$ cat config.mk
export PLATFORM = asap7
export DESIGN_NAME = i2s_sample_feeder_flat
export DESIGN_NICKNAME = d
export VERILOG_FILES = /design/src/rtl/i2s_sample_feeder_pkg.sv /design/src/rtl/i2s_sample_feeder_if.sv /design/src/rtl/sample_fifo.sv /design/src/rtl/i2s_sample_feeder.sv /design/src/flat_wrapper.sv
export SDC_FILE = /design/constraint.sdc
export NUM_CORES = 1
export LEC_CHECK = 0
export BUFFER_PORTS_ARGS = -buffer_cell BUFx2_ASAP7_75t_R
export CAP_MARGIN = 10
export CORE_MARGIN = 2
export CORE_UTILIZATION = 53
export CORNER = TC
export DETAILED_ROUTE_END_ITERATION = 6
export PLACE_DENSITY = 0.78
export SYNTH_ARGS = -nofsm -noshare
export SYNTH_HDL_FRONTEND = slang
export SYNTH_SLANG_ARGS = --single-unit
$ cat constraint.sdc
# times in ps, capacitances in fF
create_clock -name in_clk -period 920 [get_ports in_clk]
set_input_delay 0 -clock in_clk [delete_from_list [all_inputs] [get_ports in_clk]]
set_output_delay 0 -clock in_clk [all_outputs]
set_load 2 [all_outputs]
$ cat src/rtl/i2s_sample_feeder_pkg.sv
// Shared constants and state encoding for the I2S sample feeder.
// Defaults here are picked up by the interface, the FIFO and the top module.
package i2s_sample_feeder_pkg;

    localparam int BPS_DEFAULT         = 24;
    localparam int DEPTH_DEFAULT       = 16;
    localparam int START_LEVEL_DEFAULT = 8;
    localparam int HOLD_CYCLES_DEFAULT = 6;

    localparam logic [7:0] UNDERRUN_MAX = 8'hFF;

    typedef enum logic {
        FILL   = 1'b0,
        STREAM = 1'b1
    } feeder_state_t;

endpackage

$ cat src/rtl/i2s_sample_feeder_if.sv
// Producer write channel and I2S transmitter channel of the sample feeder.
// The slave modport is the feeder's view; master is the surrounding system.
interface i2s_sample_feeder_if
    import i2s_sample_feeder_pkg::*;
#(
    parameter int BPS   = BPS_DEFAULT,
    parameter int DEPTH = DEPTH_DEFAULT
);

    localparam int LW = $clog2(DEPTH) + 1;

    logic [BPS-1:0] in_wr_data;
    logic           in_wr_valid;
    logic           out_wr_ready;
    logic [BPS-1:0] out_sample;
    logic           out_en;
    logic           in_ready;
    logic [LW-1:0]  out_level;
    logic           out_streaming;
    logic [7:0]     out_underrun_cnt;

    modport slave (
        input  in_wr_data,
        input  in_wr_valid,
        input  in_ready,
        output out_wr_ready,
        output out_sample,
        output out_en,
        output out_level,
        output out_streaming,
        output out_underrun_cnt
    );

    modport master (
        output in_wr_data,
        output in_wr_valid,
        output in_ready,
        input  out_wr_ready,
        input  out_sample,
        input  out_en,
        input  out_level,
        input  out_streaming,
        input  out_underrun_cnt
    );

endinterface

$ cat src/rtl/sample_fifo.sv
// Synchronous sample FIFO: write handshake, pop strobe, head data and level.
// DEPTH is a power of two so the pointers wrap by natural overflow.
module sample_fifo
    import i2s_sample_feeder_pkg::*;
#(
    parameter int WIDTH = BPS_DEFAULT,
    parameter int DEPTH = DEPTH_DEFAULT
) (
    input  logic                       clk,
    input  logic                       rst_n,
    input  logic                       wr_valid,
    input  logic [WIDTH-1:0]           wr_data,
    output logic                       wr_ready,
    input  logic                       pop,
    output logic [WIDTH-1:0]           head,
    output logic [$clog2(DEPTH):0]     level,
    output logic                       empty
);

    localparam int AW = $clog2(DEPTH);
    localparam int LW = AW + 1;
    localparam logic [LW-1:0] FULL_LEVEL = LW'(DEPTH);

    logic [WIDTH-1:0] mem_q [DEPTH];

    logic [AW-1:0] wr_ptr_q, wr_ptr_d;
    logic [AW-1:0] rd_ptr_q, rd_ptr_d;
    logic [LW-1:0] level_q, level_d;
    logic          wr_en;
    logic          rd_en;

    // Readiness depends only on the stored level, never on a same-cycle pop.
    always_comb begin
        wr_ready = (level_q < FULL_LEVEL);
        empty    = (level_q == '0);
        wr_en    = wr_valid && wr_ready;
        rd_en    = pop && !empty;
        head     = mem_q[rd_ptr_q];

        wr_ptr_d = wr_ptr_q;
        rd_ptr_d = rd_ptr_q;
        level_d  = level_q;

        if (wr_en) begin
            wr_ptr_d = wr_ptr_q + 1'b1;
        end
        if (rd_en) begin
            rd_ptr_d = rd_ptr_q + 1'b1;
        end

        case ({wr_en, rd_en})
            2'b10:   level_d = level_q + 1'b1;
            2'b01:   level_d = level_q - 1'b1;
            default: level_d = level_q;
        endcase
    end

    always_ff @(posedge clk) begin
        if (!rst_n) begin
            wr_ptr_q <= '0;
            rd_ptr_q <= '0;
            level_q  <= '0;
        end else begin
            wr_ptr_q <= wr_ptr_d;
            rd_ptr_q <= rd_ptr_d;
            level_q  <= level_d;
        end
    end

    always_ff @(posedge clk) begin
        if (wr_en) begin
            mem_q[wr_ptr_q] <= wr_data;
        end
    end

    assign level = level_q;

endmodule

$ cat src/rtl/i2s_sample_feeder.sv
// Feeds buffered samples to an I2S transmitter: output register, post-handshake
// hold timer, FILL/STREAM pre-roll state machine and a saturating underrun counter.
module i2s_sample_feeder
    import i2s_sample_feeder_pkg::*;
#(
    parameter int BPS         = BPS_DEFAULT,
    parameter int DEPTH       = DEPTH_DEFAULT,
    parameter int START_LEVEL = START_LEVEL_DEFAULT,
    parameter int HOLD_CYCLES = HOLD_CYCLES_DEFAULT
) (
    input  logic                in_clk,
    input  logic                in_rst_n,
    i2s_sample_feeder_if.slave  bus
);

    localparam int LW = $clog2(DEPTH) + 1;
    localparam int HW = $clog2(HOLD_CYCLES + 2);
    localparam logic [HW-1:0] HOLD_LOAD = HW'(HOLD_CYCLES);
    localparam logic [HW-1:0] HOLD_LAST = HW'(1);
    localparam logic [LW:0]   START_CMP = (LW+1)'(START_LEVEL);

    feeder_state_t  state_q, state_d;
    logic [HW-1:0]  hold_cnt_q, hold_cnt_d;
    logic [BPS-1:0] sample_q, sample_d;
    logic           out_valid_q, out_valid_d;
    logic           ready_q, ready_d;
    logic           was_stream_q, was_stream_d;
    logic [7:0]     underrun_q, underrun_d;

    logic           fifo_pop;
    logic [BPS-1:0] fifo_head;
    logic [LW-1:0]  fifo_level;
    logic           fifo_wr_ready;
    logic           fifo_empty;

    logic           hold_pending;
    logic           out_en_w;
    logic           handshake;
    logic           refill;
    logic           ready_rise;
    logic           underrun_evt;
    logic [LW:0]    fill_count;

    sample_fifo #(
        .WIDTH (BPS),
        .DEPTH (DEPTH)
    ) u_sample_fifo (
        .clk      (in_clk),
        .rst_n    (in_rst_n),
        .wr_valid (bus.in_wr_valid),
        .wr_data  (bus.in_wr_data),
        .wr_ready (fifo_wr_ready),
        .pop      (fifo_pop),
        .head     (fifo_head),
        .level    (fifo_level),
        .empty    (fifo_empty)
    );

    // Output register and hold timer: the presented sample is frozen for the
    // whole hold window and only refilled from the FIFO head when it expires.
    always_comb begin
        hold_pending = (hold_cnt_q != '0);
        out_en_w     = (state_q == STREAM) && out_valid_q && !hold_pending;
        handshake    = bus.in_ready && out_en_w;

        hold_cnt_d  = hold_cnt_q;
        sample_d    = sample_q;
        out_valid_d = out_valid_q;
        fifo_pop    = 1'b0;
        refill      = 1'b0;

        if (handshake) begin
            hold_cnt_d = HOLD_LOAD;
            refill     = (HOLD_CYCLES == 0);
        end else if (hold_pending) begin
            hold_cnt_d = hold_cnt_q - 1'b1;
            refill     = (hold_cnt_q == HOLD_LAST);
        end else if (!out_valid_q) begin
            refill = 1'b1;
        end

        if (refill) begin
            if (!fifo_empty) begin
                fifo_pop    = 1'b1;
                sample_d    = fifo_head;
                out_valid_d = 1'b1;
            end else begin
                out_valid_d = 1'b0;
            end
        end
    end

    // Pre-roll counts the sample already sitting in the output register.
    always_comb begin
        fill_count = {1'b0, fifo_level} + {{LW{1'b0}}, out_valid_q};
        state_d    = state_q;

        case (state_q)
            FILL: begin
                if (fill_count >= START_CMP) begin
                    state_d = STREAM;
                end
            end
            STREAM: begin
                if ((fifo_level == '0) && !out_valid_q && !hold_pending) begin
                    state_d = FILL;
                end
            end
            default: state_d = FILL;
        endcase
    end

    // A request edge that finds nothing to hand over counts as an underrun,
    // including the cycle right after falling back to FILL.
    always_comb begin
        ready_rise   = bus.in_ready && !ready_q;
        underrun_evt = ready_rise && !out_en_w && ((state_q == STREAM) || was_stream_q);
        ready_d      = bus.in_ready;
        was_stream_d = (state_q == STREAM);
        underrun_d   = underrun_q;

        if (underrun_evt && (underrun_q != UNDERRUN_MAX)) begin
            underrun_d = underrun_q + 8'd1;
        end
    end

    always_ff @(posedge in_clk) begin
        if (!in_rst_n) begin
            state_q      <= FILL;
            hold_cnt_q   <= '0;
            sample_q     <= '0;
            out_valid_q  <= 1'b0;
            ready_q      <= 1'b0;
            was_stream_q <= 1'b0;
            underrun_q   <= '0;
        end else begin
            state_q      <= state_d;
            hold_cnt_q   <= hold_cnt_d;
            sample_q     <= sample_d;
            out_valid_q  <= out_valid_d;
            ready_q      <= ready_d;
            was_stream_q <= was_stream_d;
            underrun_q   <= underrun_d;
        end
    end

    assign bus.out_wr_ready     = fifo_wr_ready;
    assign bus.out_sample       = sample_q;
    assign bus.out_en           = out_en_w;
    assign bus.out_level        = fifo_level;
    assign bus.out_streaming    = (state_q == STREAM);
    assign bus.out_underrun_cnt = underrun_q;

endmodule

$ cat src/flat_wrapper.sv
// flat-port wrapper written by rule: the top's interface ports become plain ports
module i2s_sample_feeder_flat import i2s_sample_feeder_pkg::*;
#(
    parameter int BPS         = BPS_DEFAULT,
    parameter int DEPTH       = DEPTH_DEFAULT,
    parameter int START_LEVEL = START_LEVEL_DEFAULT,
    parameter int HOLD_CYCLES = HOLD_CYCLES_DEFAULT
)
  (in_clk, in_rst_n, bus_in_wr_data, bus_in_wr_valid, bus_in_ready, bus_out_wr_ready, bus_out_sample, bus_out_en, bus_out_level, bus_out_streaming, bus_out_underrun_cnt);
  i2s_sample_feeder_if #(.BPS(BPS), .DEPTH(DEPTH)) bus_i ();
  input  logic in_clk;
  input  logic in_rst_n;
  input wire logic [$bits(bus_i.in_wr_data)-1:0] bus_in_wr_data;
  input wire logic [$bits(bus_i.in_wr_valid)-1:0] bus_in_wr_valid;
  input wire logic [$bits(bus_i.in_ready)-1:0] bus_in_ready;
  output wire logic [$bits(bus_i.out_wr_ready)-1:0] bus_out_wr_ready;
  output wire logic [$bits(bus_i.out_sample)-1:0] bus_out_sample;
  output wire logic [$bits(bus_i.out_en)-1:0] bus_out_en;
  output wire logic [$bits(bus_i.out_level)-1:0] bus_out_level;
  output wire logic [$bits(bus_i.out_streaming)-1:0] bus_out_streaming;
  output wire logic [$bits(bus_i.out_underrun_cnt)-1:0] bus_out_underrun_cnt;
  assign bus_i.in_wr_data = bus_in_wr_data;
  assign bus_i.in_wr_valid = bus_in_wr_valid;
  assign bus_i.in_ready = bus_in_ready;
  assign bus_out_wr_ready = bus_i.out_wr_ready;
  assign bus_out_sample = bus_i.out_sample;
  assign bus_out_en = bus_i.out_en;
  assign bus_out_level = bus_i.out_level;
  assign bus_out_streaming = bus_i.out_streaming;
  assign bus_out_underrun_cnt = bus_i.out_underrun_cnt;
  i2s_sample_feeder #(.BPS(BPS), .DEPTH(DEPTH), .START_LEVEL(START_LEVEL), .HOLD_CYCLES(HOLD_CYCLES)) u_core (.in_clk(in_clk), .in_rst_n(in_rst_n), .bus(bus_i));
endmodule
Word level (Yosys, flattened, before mapping)
Memory sizes are Yosys's and may differ from the RTL's. A register that Yosys moved wholly into a read port is not among the register bits.
Index checks and enable logic that the tools add are counted.
{"block": "totals", "output_inout_bits": 40, "word_cells": 64, "memories": 1, "mem_bits_rw": 384, "input_bits": 28, "reg_bits": 28}
{"memory": "u_core.u_sample_fifo.mem_q", "words": 16, "width": 24, "rd": 1, "rd_clocked_by_memory_dff": 1, "write_ports": 1, "line_no": "sample_fifo.sv:24", "text": "logic [WIDTH-1:0] mem_q [DEPTH];"}
{"block": "classes", "n_lt_le_gt_ge": 2, "add_sub_neg": 7, "bitwise_logic": 3, "reduce_logical": 24, "muxes": 13, "n_eq_ne": 4}
{"operator": "$logic_and 1x1->1", "count": 11}
{"operator": "$pmux 5 s2", "count": 1}
{"operator": "$mux 1", "count": 9}
{"operator": "$add 4x1->4 const B", "count": 2}
{"operator": "$add 8x1->8 const B", "count": 1}
{"operator": "$ne 8x8->1 const B", "count": 1}
{"operator": "$add 5x1->6", "count": 1}
{"operator": "$ge 6x4->1 const B", "count": 1}
{"operator": "$logic_not 1->1", "count": 6}
{"operator": "$mux 3", "count": 2}
{"operator": "$add 5x1->5 const B", "count": 1}
{"operator": "$logic_not 5->1", "count": 1}
{"operator": "$lt 5x5->1 const B", "count": 1}
{"operator": "$sub 5x1->5 const B", "count": 1}
{"operator": "$reduce_bool 2->1", "count": 2}
{"operator": "$eq 3x1->1 const B", "count": 1}
{"operator": "$not 1->1", "count": 3}
{"operator": "$reduce_bool 3->1", "count": 1}
{"operator": "$sub 3x1->3 const B", "count": 1}
{"operator": "$eq 2x1->1 const B", "count": 1}
{"operator": "$eq 2x2->1 const B", "count": 1}
{"operator": "$pmux 1 s2", "count": 1}
{"operator": "$reduce_and 2->1", "count": 1}
{"operator": "$reduce_or 2->1", "count": 1}
{"operator": "$logic_or 1x1->1", "count": 1}

Longest topological paths before layout
Gate-level depths: netlist of the first run.
{"block": "depth", "ltp_word": 9, "mapped_depth": 11, "mapped_depth_nobuf": 10}

Cells and area by module
A second synthesis of the first run with hierarchy kept.
{"block": "hier_totals", "hier_cells": 2290, "area_unflattened_um2": 299.357}
{"mod": "sample_fifo", "cells_each": 2095, "instances": 1, "seq_area_each_um2": 116.932, "area_each_um2": 274.206}
{"mod": "i2s_sample_feeder", "cells_each": 195, "instances": 1, "seq_area_each_um2": 11.372, "area_each_um2": 25.150}

Least setup slack after synthesis of the first run
OpenSTA, ideal clock, no wires.
{"block": "synth_timing", "path_type": "reg2reg", "start": "reg u_core.u_sample_fifo.level_q[4], in the netlist u_core.u_sample_fifo.level[4]", "end": "reg u_core.u_sample_fifo.level_q[3], in the netlist u_core.u_sample_fifo.level[3]", "setup_ps": 21.1, "synth_period_minus_slack_ps": 389.9, "n_path_buf": 1, "path_stages_with_launch": 12, "required_time_ps": 898.9, "slack_ps": 530.1, "t_arrival_ps": 368.8, "cell_sequence": "DFFHQNx1 AND5x2 AO211x2 BUFx6f NOR2x1 FAx1 INVx1 FAx1 INVx1 AND3x1 OR3x1 AOI21x1"}
{"block": "synth_via", "elab_chain_len": 6, "elab_cells_between_ends": 11, "classes_between": "order compare: 1; eq/ne: 2; mux: 3; reduce/logical: 5"}
{"item": "from (decl)", "line_no": "sample_fifo.sv:28", "text": "logic [LW-1:0] level_q, level_d;"}
{"item": "from (signal assigned)", "line_no": "sample_fifo.sv:66", "text": "level_q <= level_d;"}
{"item": "parallel branches: the longest is 6 deep, another holds $lt 5x5->1"}
Parallel ways; which one is timed is not known.
A chain may end at the register's enable or synchronous reset.

Worst setup path after layout of the first run
Same ends and word-level chain as after synthesis.

==> flow_summary.ini, run 1 <==
[placement]
post-place-ws_ps = 395.2
place_area_um2 = 284.5
gp_congestion = 0.5420
hpwl_mm = 3.134
io_buffer_count = 67

[floorplanning]
core_um2 = 545.4
die_h_um = 27.58
die-area_um2 = 760.5
rows = 86
initial_core_util_pct = 54.01
die_w_um = 27.58
io_pins = 68

[yosys]
yosys_warnings = 1
synth_cells = 2268
synthArstFlopShare_pct = 0
synth-seq-cells = 436
ys.flop_type = DFFHQNx1
ys_types = 38
syn-num-nets = 2298
syn_area_um2 = 294.6
yosysSeqAreaShare_pct = 43.15
synth_area_per_cell_um2 = 0.1299

[routing]
m4RoutedLength_um = 621
first_iter_violations = 581
dr.pass1.iters = 4
num_vias = 19150
drt-m2-wl_mm = 2.221
wl_mm = 5.755
highest_layer = M7
drtAntennaViolNets = 0
wl_per_cell_um = 2.319
drc = 0
dr_wl_m3_mm = 2.815
vias_per_cell = 7.715

[timing]
fmax_mhz = 1909
holdWs_ps = 3.043
fin_ws_ps = 396.0
rsz0062_at_grt = no
tightest_slew_ps = 311.3
max_slew_margin_pct = 2.722
setup_viol = 0
post-route-min-period_ps = 524.0
slew_violations = 0
period_share_pct = 56.95
fin_setup_tns_ps = 0
final.setup_skew_ps = 10.38
finalHoldViolCount = 0

[clocking]
numCtsBuffers = 23
postCtsSetupRepairBufs = 0
post_cts_resized = 0
clock_latency_ps = 95
clockBufferDepth = 3
h-tree-depth = 1
clk_pin_slew_ps = 20
cts.sinks = 436
root_buffer = BUFx8
ctsHoldBuffers = 110
cts_tree = built

[global_routing]
grt_max_degree = 111
grt_use_total_pct = 8.730
grt_pass1_wl_mm = 8.813
grt_overflow_total = 0
grt_pass1_vias = 16560

[pwr]
ir_worst_vdd_v = 0.003515
powerDensity_nw_per_um2 = 6295
power_leakage_nw = 275.7

[worst_setup_path]
required_ps = 1003
cp.arrival_ps = 607
cp-end-kind = register
worstSetupPathType = reg -> reg
worstSetupStartpointType = register
critPathMaxFanout = 56

[final_layout]
drive_gt1_share_pct = 27.01
fin_area_um2 = 302.5
antenna_cells = 0
post-route-util_pct = 55.46
finalNetCount = 2325
areaGrowthSynthToFinish_pct = 2.672

[job]
cap_violations = 0

[run_status]
outcome = completed

[hold_path]
hold_path.class = in -> reg
[cell usage in the layout, fill, tap and decap left out, types with 4 or more instances in the layout]
cell type	count
BUFx3	14
AND2x2	18
AND2x4	4
NAND2x1	230
OA21x2	10
INVx1	244
AND3x1	12
BUFx16f	20
DFFHQNx1	433
XNOR2x2	9
OR4x1	7
OA211x2	195
OR2x2	4
NOR2x1	388
BUFx4f	4
INVx3	5
BUFx2	178
AO21x1	350
AND4x1	5
AND3x2	26
OA33x2	48
AO21x2	60
[stage by stage]
stage / total power [mW] / instances
2_1_floorplan: 1.477 / 2268
3_3_place_gp: 1.493 / 2332
3_5_place_dp: 1.500 / 2332
4_1_cts: 1.904 / 2482
5_1_grt: 1.953 / 2482
6_report: 1.904 / 2482
[per-layer routing]
layer  GRT usage [%]  up-vias
M1                 -     7526
M2             21.33    10380
M3             18.12     1140
M4             1.522      102
M5             1.153        2
M6                 0        2
M7           0.04387        -
[power by group]
part / internal [mW] / switching (mW)
clock network: 0.214 / 0.194
registers: 0.770 / 0.103
logic: 0.338 / 0.285
[worst paths after layout]
| path | start | to | slack (ps) | cells past startpoint |
|---|---|---|---|---|
| max | u_core.u_sample_fifo.level[4] | u_core.u_sample_fifo.level[3] | 396 | 11 |
| min | bus_in_wr_data[20] | u_core.u_sample_fifo.mem_q[1][20] | 3 | 5 |
| max reg2reg | u_core.u_sample_fifo.level[4] | u_core.u_sample_fifo.level[3] | 396 | 11 |
| min reg2reg | u_core.bus.out_underrun_cnt[0] | u_core.bus.out_underrun_cnt[0] | 64 | 1 |
[sequential cells by signal, summed over array words and instances (netlist names)]
name                           count
u_core.out_valid_q                 1
u_core.u_sample_fifo.mem_q       384
u_core.u_sample_fifo.wr_ptr_q      4
u_core.bus.out_underrun_cnt        8
u_core.u_sample_fifo.rd_ptr_q      4
u_core.u_sample_fifo.level         5
u_core.bus.out_streaming           1
u_core.ready_q                     1
u_core.was_stream_q                1
u_core.bus.out_sample             24
u_core.hold_cnt_q                  3
[final cells by class]
class                      count  area, um2
fill                        2598      242.9
clock buffer                  33      9.200
sequential                   436      127.2
timing repair buffer         194      14.57
inverter                     248      10.94
clock inverter                 7     0.7873
tap                          172      5.016
multi-input combinational   1392      134.8
[critical path, stage by stage, from the launching register on]
cell and delay, ps:
DFFHQNx1 84, AND5x2 52, AO211x2 29, BUFx3 86, NOR2x1 66, FAx1 51
INVx1 23, FAx1 25, INVx1 23, AND3x1 25, OR3x1 33, AOI21x1 12
[synthesized netlist by cell type (18+ instances only)]
| library cell | number | area, um2 |
|---|---|---|
| BUFx2 | 80 | 5.832 |
| BUFx12f | 21 | 5.511 |
| NOR2x1 | 388 | 33.94 |
| AO21x1 | 350 | 30.62 |
| OA33x2 | 48 | 6.998 |
| INVx1 | 244 | 10.67 |
| AO21x2 | 60 | 6.124 |
| BUFx3 | 42 | 3.674 |
| DFFHQNx1 | 436 | 127.1 |
| AND3x2 | 26 | 2.654 |
| NAND2x1 | 230 | 20.12 |
| OA211x2 | 195 | 22.74 |
| AND2x2 | 18 | 1.575 |
| BUFx6f | 35 | 5.103 |
[cell families (layout without fill, tap and decap cells)]
family / after synthesis / in the layout / synth area share, %
flops: 436 / 436 / 43.15
buf+inv: 440 / 482 / 11.10
compound gates: 671 / 671 / 23.31
xor+xnor: 10 / 10 / 0.5493
fa+ha+maj: 2 / 2 / 0.1386
simple gates: 709 / 709 / 21.75
(Power assumes the default switching activity.)
==> run 2: changes to the inputs <==
--- a/config.mk
+++ b/config.mk
@@ -5,13 +5,14 @@
 export SDC_FILE = /design/constraint.sdc
 export NUM_CORES = 1
 export LEC_CHECK = 0
+export ABC_AREA = 1
 export BUFFER_PORTS_ARGS = -buffer_cell BUFx2_ASAP7_75t_R
 export CAP_MARGIN = 10
 export CORE_MARGIN = 2
 export CORE_UTILIZATION = 53
 export CORNER = TC
 export DETAILED_ROUTE_END_ITERATION = 6
-export PLACE_DENSITY = 0.78
+export PLACE_DENSITY = 0.81
 export SYNTH_ARGS = -nofsm -noshare
 export SYNTH_HDL_FRONTEND = slang
 export SYNTH_SLANG_ARGS = --single-unit
==> constraint.sdc (replaced) <==
# times in ps, capacitances in fF
create_clock -name in_clk -period 445 [get_ports in_clk]
set_input_delay 0 -clock in_clk [delete_from_list [all_inputs] [get_ports in_clk]]
set_output_delay 0 -clock in_clk [all_outputs]
set_load 2 [all_outputs]
==> run 2 against run 1 <==
Compared with the run above:
- die area fell by 0.56%
- fmax rose by 32%
- wire length rose by 2.7%
- critical path depth rose by 1
- combinational power rose to 2.7 times the previous value
- clock power rose by 100%
==> flow_summary.ini, run 2 <==
[worst_setup_path]
cp-end-kind = register
required_ps = 524
worstSetupStartpointType = register
critPathMaxFanout = 10
worstSetupPathType = reg -> reg
cp.arrival_ps = 476

[pwr]
power_frac_comb_pct = 39.4
ir_worst_vdd_v = 0.009103
powerDensity_nw_per_um2 = 13820
power_mw = 4.244
p_sw_mw = 1.481
power_leakage_nw = 277.5
p_int_mw = 2.763
sw_frac_of_total_pct = 34.90
power_frac_clock_pct = 19.4
pwr-share-seq_pct = 41.2

[final_layout]
final_cell_mix = 611 x AO21x1, 536 x NOR2x1, 434 x DFFHQNx1
post-route-util_pct = 56.44
finalNetCount = 2306
largest_reg_flops = 384
drive_gt1_share_pct = 15.63
mostFrequentLayoutCell = AO21x1
final.fill_count = 2491
antenna_cells = 0
regMostFlops = u_core.u_sample_fifo.mem_q
areaGrowthSynthToFinish_pct = 4.926
multi_input_area_um2 = 145.0
seq_area_um2 = 127.2

[clocking]
post_cts_resized = 0
clk_pin_slew_ps = 22
cts_tree = built
cts.sinks = 436
clock_latency_ps = 95
h-tree-depth = 1
numCtsBuffers = 23
clockBufferDepth = 3
root_buffer = BUFx8
postCtsSetupRepairBufs = 0

[yosys]
synth_most_common_cell = AO21x1
synth_common_cells = 611 x AO21x1, 536 x NOR2x1, 436 x DFFHQNx1, 129 x AOI21x1, 93 x BUFx2
synth_area_leaders = DFFHQNx1 43%, AO21x1 18%, NOR2x1 16%
ys.flop_type = DFFHQNx1
synth_largest_area_cell = DFFHQNx1
yosys_warnings = 1
synth_area_per_cell_um2 = 0.1314
synth_top_area_share_pct = 43.43
yosysSeqAreaShare_pct = 43.43
synthArstFlopShare_pct = 0
synth_cells = 2228
ys_types = 33
synth-seq-cells = 436
syn-num-nets = 2258
syn_area_um2 = 292.7

[routing]
vias_per_cell = 7.825
wl_per_cell_um = 2.400
wl_mm = 5.911
num_vias = 19270
drtAntennaViolNets = 0
first_iter_violations = 451
dr.pass1.iters = 4
drc = 0

[global_routing]
grt_max_degree = 96
grt_pass1_vias = 17620
grt_use_total_pct = 9.206
grt_overflow_total = 0
grt_pass1_wl_mm = 9.334

[timing]
slew_violations = 0
setup_viol = 0
rsz0062_at_grt = no
fin_ws_ps = 47.63
period_share_pct = 89.30
finalHoldViolCount = 0
final.setup_skew_ps = 10.18
tightest_slew_ps = 216.6
holdWs_ps = 1.815
post-route-min-period_ps = 397.4
fmax_mhz = 2517
fin_setup_tns_ps = 0
max_slew_margin_pct = 32.30

[placement]
io_buffer_count = 67
hpwl_mm = 3.256
post-place-ws_ps = 51.49
gp_congestion = 0.5482

[floorplanning]
die_w_um = 27.50
die_h_um = 27.50
rows = 86
core_um2 = 544.2
die-area_um2 = 756.3
initial_core_util_pct = 53.79
io_pins = 68

[hold_path]
hold_path.class = in -> reg

[run_status]
outcome = completed

[job]
cap_violations = 0
## run 2: cell types whose count changed in the layout (fill, tap and decap cells not counted), sizes merged, moves of 38 or more
cell,delta
AO21,+201
INV,-185
OA21,+38
OA211,-193
NAND2,-206
OAI21,+87
OA33,-48
AOI21,+128
NOR2,+151
## run 2: cells by family (layout without fill, tap and decap cells)
family                     Yosys count  after routing  synth area share, %
AOI/OAI and AO/OA                  892            892                29.65
and+or+nand+nor                    634            634                19.30
DFF                                436            436                43.43
buffers and inverters              256            319                7.038
xor gates and xnor gates             8              8               0.4383
adders and majority gates            2              2               0.1395
## run 2: stage by stage
stage	instance area (um2)	cells
detailed placement	289.2	2306
finish	307.1	2463
global placement	289.2	2306
global route	307.1	2463
CTS	307.1	2463
floorplan	292.7	2228
## run 2: worst paths after layout
path | from | to | cells after the start | slack, ps
worst min-delay path | bus_in_wr_data[6] | u_core.u_sample_fifo.mem_q[13][6] | 5 | 2
worst max-delay path | u_core.out_valid_q | u_core.u_sample_fifo.level[3] | 12 | 48
worst max register to register | u_core.out_valid_q | u_core.u_sample_fifo.level[3] | 12 | 48
worst min register to register | u_core.bus.out_streaming | u_core.was_stream_q | 1 | 64
## run 2: repair_timing
item	in CTS	in global routing
endpoints found under the hold margin	413	0
endpoints found under the setup margin	0	0
hold buffers	117	0
## run 2: layer usage
metal / part of all wire (%) / wire length, um / GRT usage [%] / up-vias
M6: 0 / 0 / 0 / 0
M2: 38 / 2237 / 22.48 / 10510
M3: 50 / 2952 / 19.67 / 1165
M4: 11 / 635 / 1.030 / 87
M7: 0 / 0 / 0 / -
M5: 1.5 / 87 / 1.089 / 0
M1: - / - / - / 7512
## run 2: final cells by class
class | count | share of cell area (%)
clock buffer | 34 | 2.867
clock inverter | 6 | 0.1994
inverter | 63 | 0.9732
multi-input combinational | 1536 | 47.20
sequential | 436 | 41.41
tap | 172 | 1.633
timing repair buffer | 216 | 5.716
## run 2: power groups by stage
stage,combinational [mW],sequential [mW],clock [mW]
6_report,1.67,1.75,0.821
5_1_grt,1.75,1.76,0.853
4_1_cts,1.67,1.75,0.824
3_5_place_dp,1.64,1.79,0
3_3_place_gp,1.62,1.79,0
2_1_floorplan,1.49,1.77,0
## run 2: critical path, cell delays in order (launching register included)
cell	delay (ps)
DFFHQNx1	60
INVx1	22
AOI211x1	32
NAND2x1	35
NOR2x2	36
FAx1	36
INVx1	25
FAx1	29
XNOR2x2	44
INVx1	9
AND3x1	27
AOI21x1	13
AOI21x1	14
==> run 3: changes to the inputs <==
--- a/config.mk
+++ b/config.mk
@@ -8,11 +8,12 @@
 export ABC_AREA = 1
 export BUFFER_PORTS_ARGS = -buffer_cell BUFx2_ASAP7_75t_R
 export CAP_MARGIN = 10
-export CORE_MARGIN = 2
+export CORE_MARGIN = 1
 export CORE_UTILIZATION = 53
 export CORNER = TC
 export DETAILED_ROUTE_END_ITERATION = 6
-export PLACE_DENSITY = 0.81
+export PLACE_DENSITY = 0.78
+export SKIP_LAST_GASP = 1
 export SYNTH_ARGS = -nofsm -noshare
 export SYNTH_HDL_FRONTEND = slang
 export SYNTH_SLANG_ARGS = --single-unit
==> constraint.sdc (replaced) <==
# times in ps, capacitances in fF
create_clock -name in_clk -period 400 [get_ports in_clk]
set_input_delay 0 -clock in_clk [delete_from_list [all_inputs] [get_ports in_clk]]
set_output_delay 0 -clock in_clk [all_outputs]
set_load 2 [all_outputs]
==> run 3 against run 2 <==
Compared with the run above:
- clock skew up 0.85 ps
- core utilization increased by 0.55 points
- combinational power increased by 12%
- wire length shrank 0.34%
- sequential cell count unchanged
- first-iteration DRC count shrank 22%
- clock power is 17% higher
- critical endpoint is now u_core.u_sample_fifo.rd_ptr_q[2]
- highest routed layer unchanged
==> flow_summary.ini, run 3 (same netlist as run 2, synthesis figures left out) <==
[run_status]
outcome = completed

[timing]
final.setup_skew_ps = 11.03
slew_violations = 0
tightest_slew_ps = 222.4
post-route-min-period_ps = 376.3
max_slew_margin_pct = 30.49
setup_viol = 0
rsz0062_at_grt = no
fin_setup_tns_ps = 0
fmax_mhz = 2657
period_share_pct = 94.08
fin_ws_ps = 23.69
finalHoldViolCount = 0

[clocking]
post_cts_resized = 0
clk_pin_slew_ps = 20
cts_tree = built
clock_latency_ps = 98
cts.sinks = 436
clockBufferDepth = 3
numCtsBuffers = 24
h-tree-depth = 1
root_buffer = BUFx8

[routing]
vias_per_cell = 7.772
drc = 0
wl_per_cell_um = 2.361
dr.pass1.iters = 3
drtAntennaViolNets = 0
wl_mm = 5.891
num_vias = 19390
first_iter_violations = 353

[placement]
gp_congestion = 0.5526
hpwl_mm = 3.418
post-place-ws_ps = 30.24
io_buffer_count = 67

[final_layout]
mostFrequentLayoutCell = AO21x1
final_cell_mix = 611 x AO21x1, 536 x NOR2x1, 434 x DFFHQNx1
drive_gt1_share_pct = 16.79
largest_reg_flops = 384
finalNetCount = 2337
areaGrowthSynthToFinish_pct = 5.957
antenna_cells = 0
regMostFlops = u_core.u_sample_fifo.mem_q

[worst_setup_path]
worstSetupPathType = reg -> reg
worstSetupStartpointType = register
cp.arrival_ps = 455
critPathMaxFanout = 48
required_ps = 479
cp-end-kind = register

[pwr]
power_leakage_nw = 281.2
powerDensity_nw_per_um2 = 15400
power_mw = 4.777
ir_worst_vdd_v = 0.007871

[floorplanning]
core_um2 = 544.2
die_w_um = 25.50
die_h_um = 25.50
io_pins = 68
die-area_um2 = 650.3
initial_core_util_pct = 53.79
rows = 86

[global_routing]
grt_pass1_wl_mm = 9.247
grt_max_degree = 88
grt_pass1_vias = 17660
grt_use_total_pct = 10.86
grt_overflow_total = 0

[hold_path]
hold_path.class = in -> reg

[job]
cap_violations = 0
==> run 3: changes by cell type in the layout (fill, tap and decap cells not counted), moves of 2 or more <==
cell	delta
BUFx6f	-9
BUFx16f	+2
BUFx3	+23
BUFx2	+16
BUFx10	+3
==> run 3: worst paths after layout <==
check / startpoint / to / slack (ps) / cells after the start
setup / recovery: u_core.out_valid_q / u_core.u_sample_fifo.rd_ptr_q[2] / 24 / 8
hold / removal: bus_in_wr_data[2] / u_core.u_sample_fifo.mem_q[14][2] / 4 / 5
setup reg to reg: u_core.out_valid_q / u_core.u_sample_fifo.rd_ptr_q[2] / 24 / 8
hold reg to reg: u_core.bus.out_streaming / u_core.was_stream_q / 63 / 1
==> run 3: final cells by class <==
type,instances,area (um2)
fillers,2570,234.0
multi-input cells,1536,145.0
flip-flops and latches,436,127.2
repair buffers,246,19.68
clock buffers,38,9.681
well taps,172,5.016
inverters,63,2.989
clock inverters,4,0.6269
==> run 3: per-stage QoR <==
| stage | hold slack, ps | instances | utilization, % | area (um2) |
|---|---|---|---|---|
| 2_1_floorplan | 7.038 | 2228 | - | 292.7 |
| 3_3_place_gp | 26.37 | 2322 | 53.34 | 290.3 |
| 3_5_place_dp | 27.22 | 2322 | 53.34 | 290.3 |
| 4_1_cts | 0.08910 | 2494 | 56.98 | 310.1 |
| 5_1_grt | 0.5807 | 2495 | 56.99 | 310.1 |
| 6_report | 3.711 | 2495 | 56.99 | 310.1 |
==> run 3: power breakdown <==
part	switching (mW)	internal, mW	total, mW
registers	0.195	1.75	1.95
clock network	0.451	0.510	0.960
logic	1.01	0.861	1.87
total	1.66	3.12	4.78
==> run 3: metal layers <==
| layer | vias up | global-route usage, % | routed length, um |
|---|---|---|---|
| M1 | 7574 | - | - |
| M2 | 10640 | 26.56 | 2276 |
| M3 | 1087 | 22.89 | 2911 |
| M4 | 86 | 1.636 | 610 |
| M5 | 0 | 1.406 | 92 |
| M6 | 0 | 0 | 0 |
| M7 | - | 0 | 0 |
==> run 3: timing repair <==
action	in CTS	in global routing
setup buffers	0	0
hold endpoints to repair	411	1
hold buffers	130	1
==> run 3: critical path, cell delays in order, from the launching register on <==
cell and delay (ps):
DFFHQNx1 60, INVx1 23, AOI211x1 32, NAND2x1 35, BUFx3 84, NOR2x1 43
INVx1 23, OR3x1 19, AND3x1 24
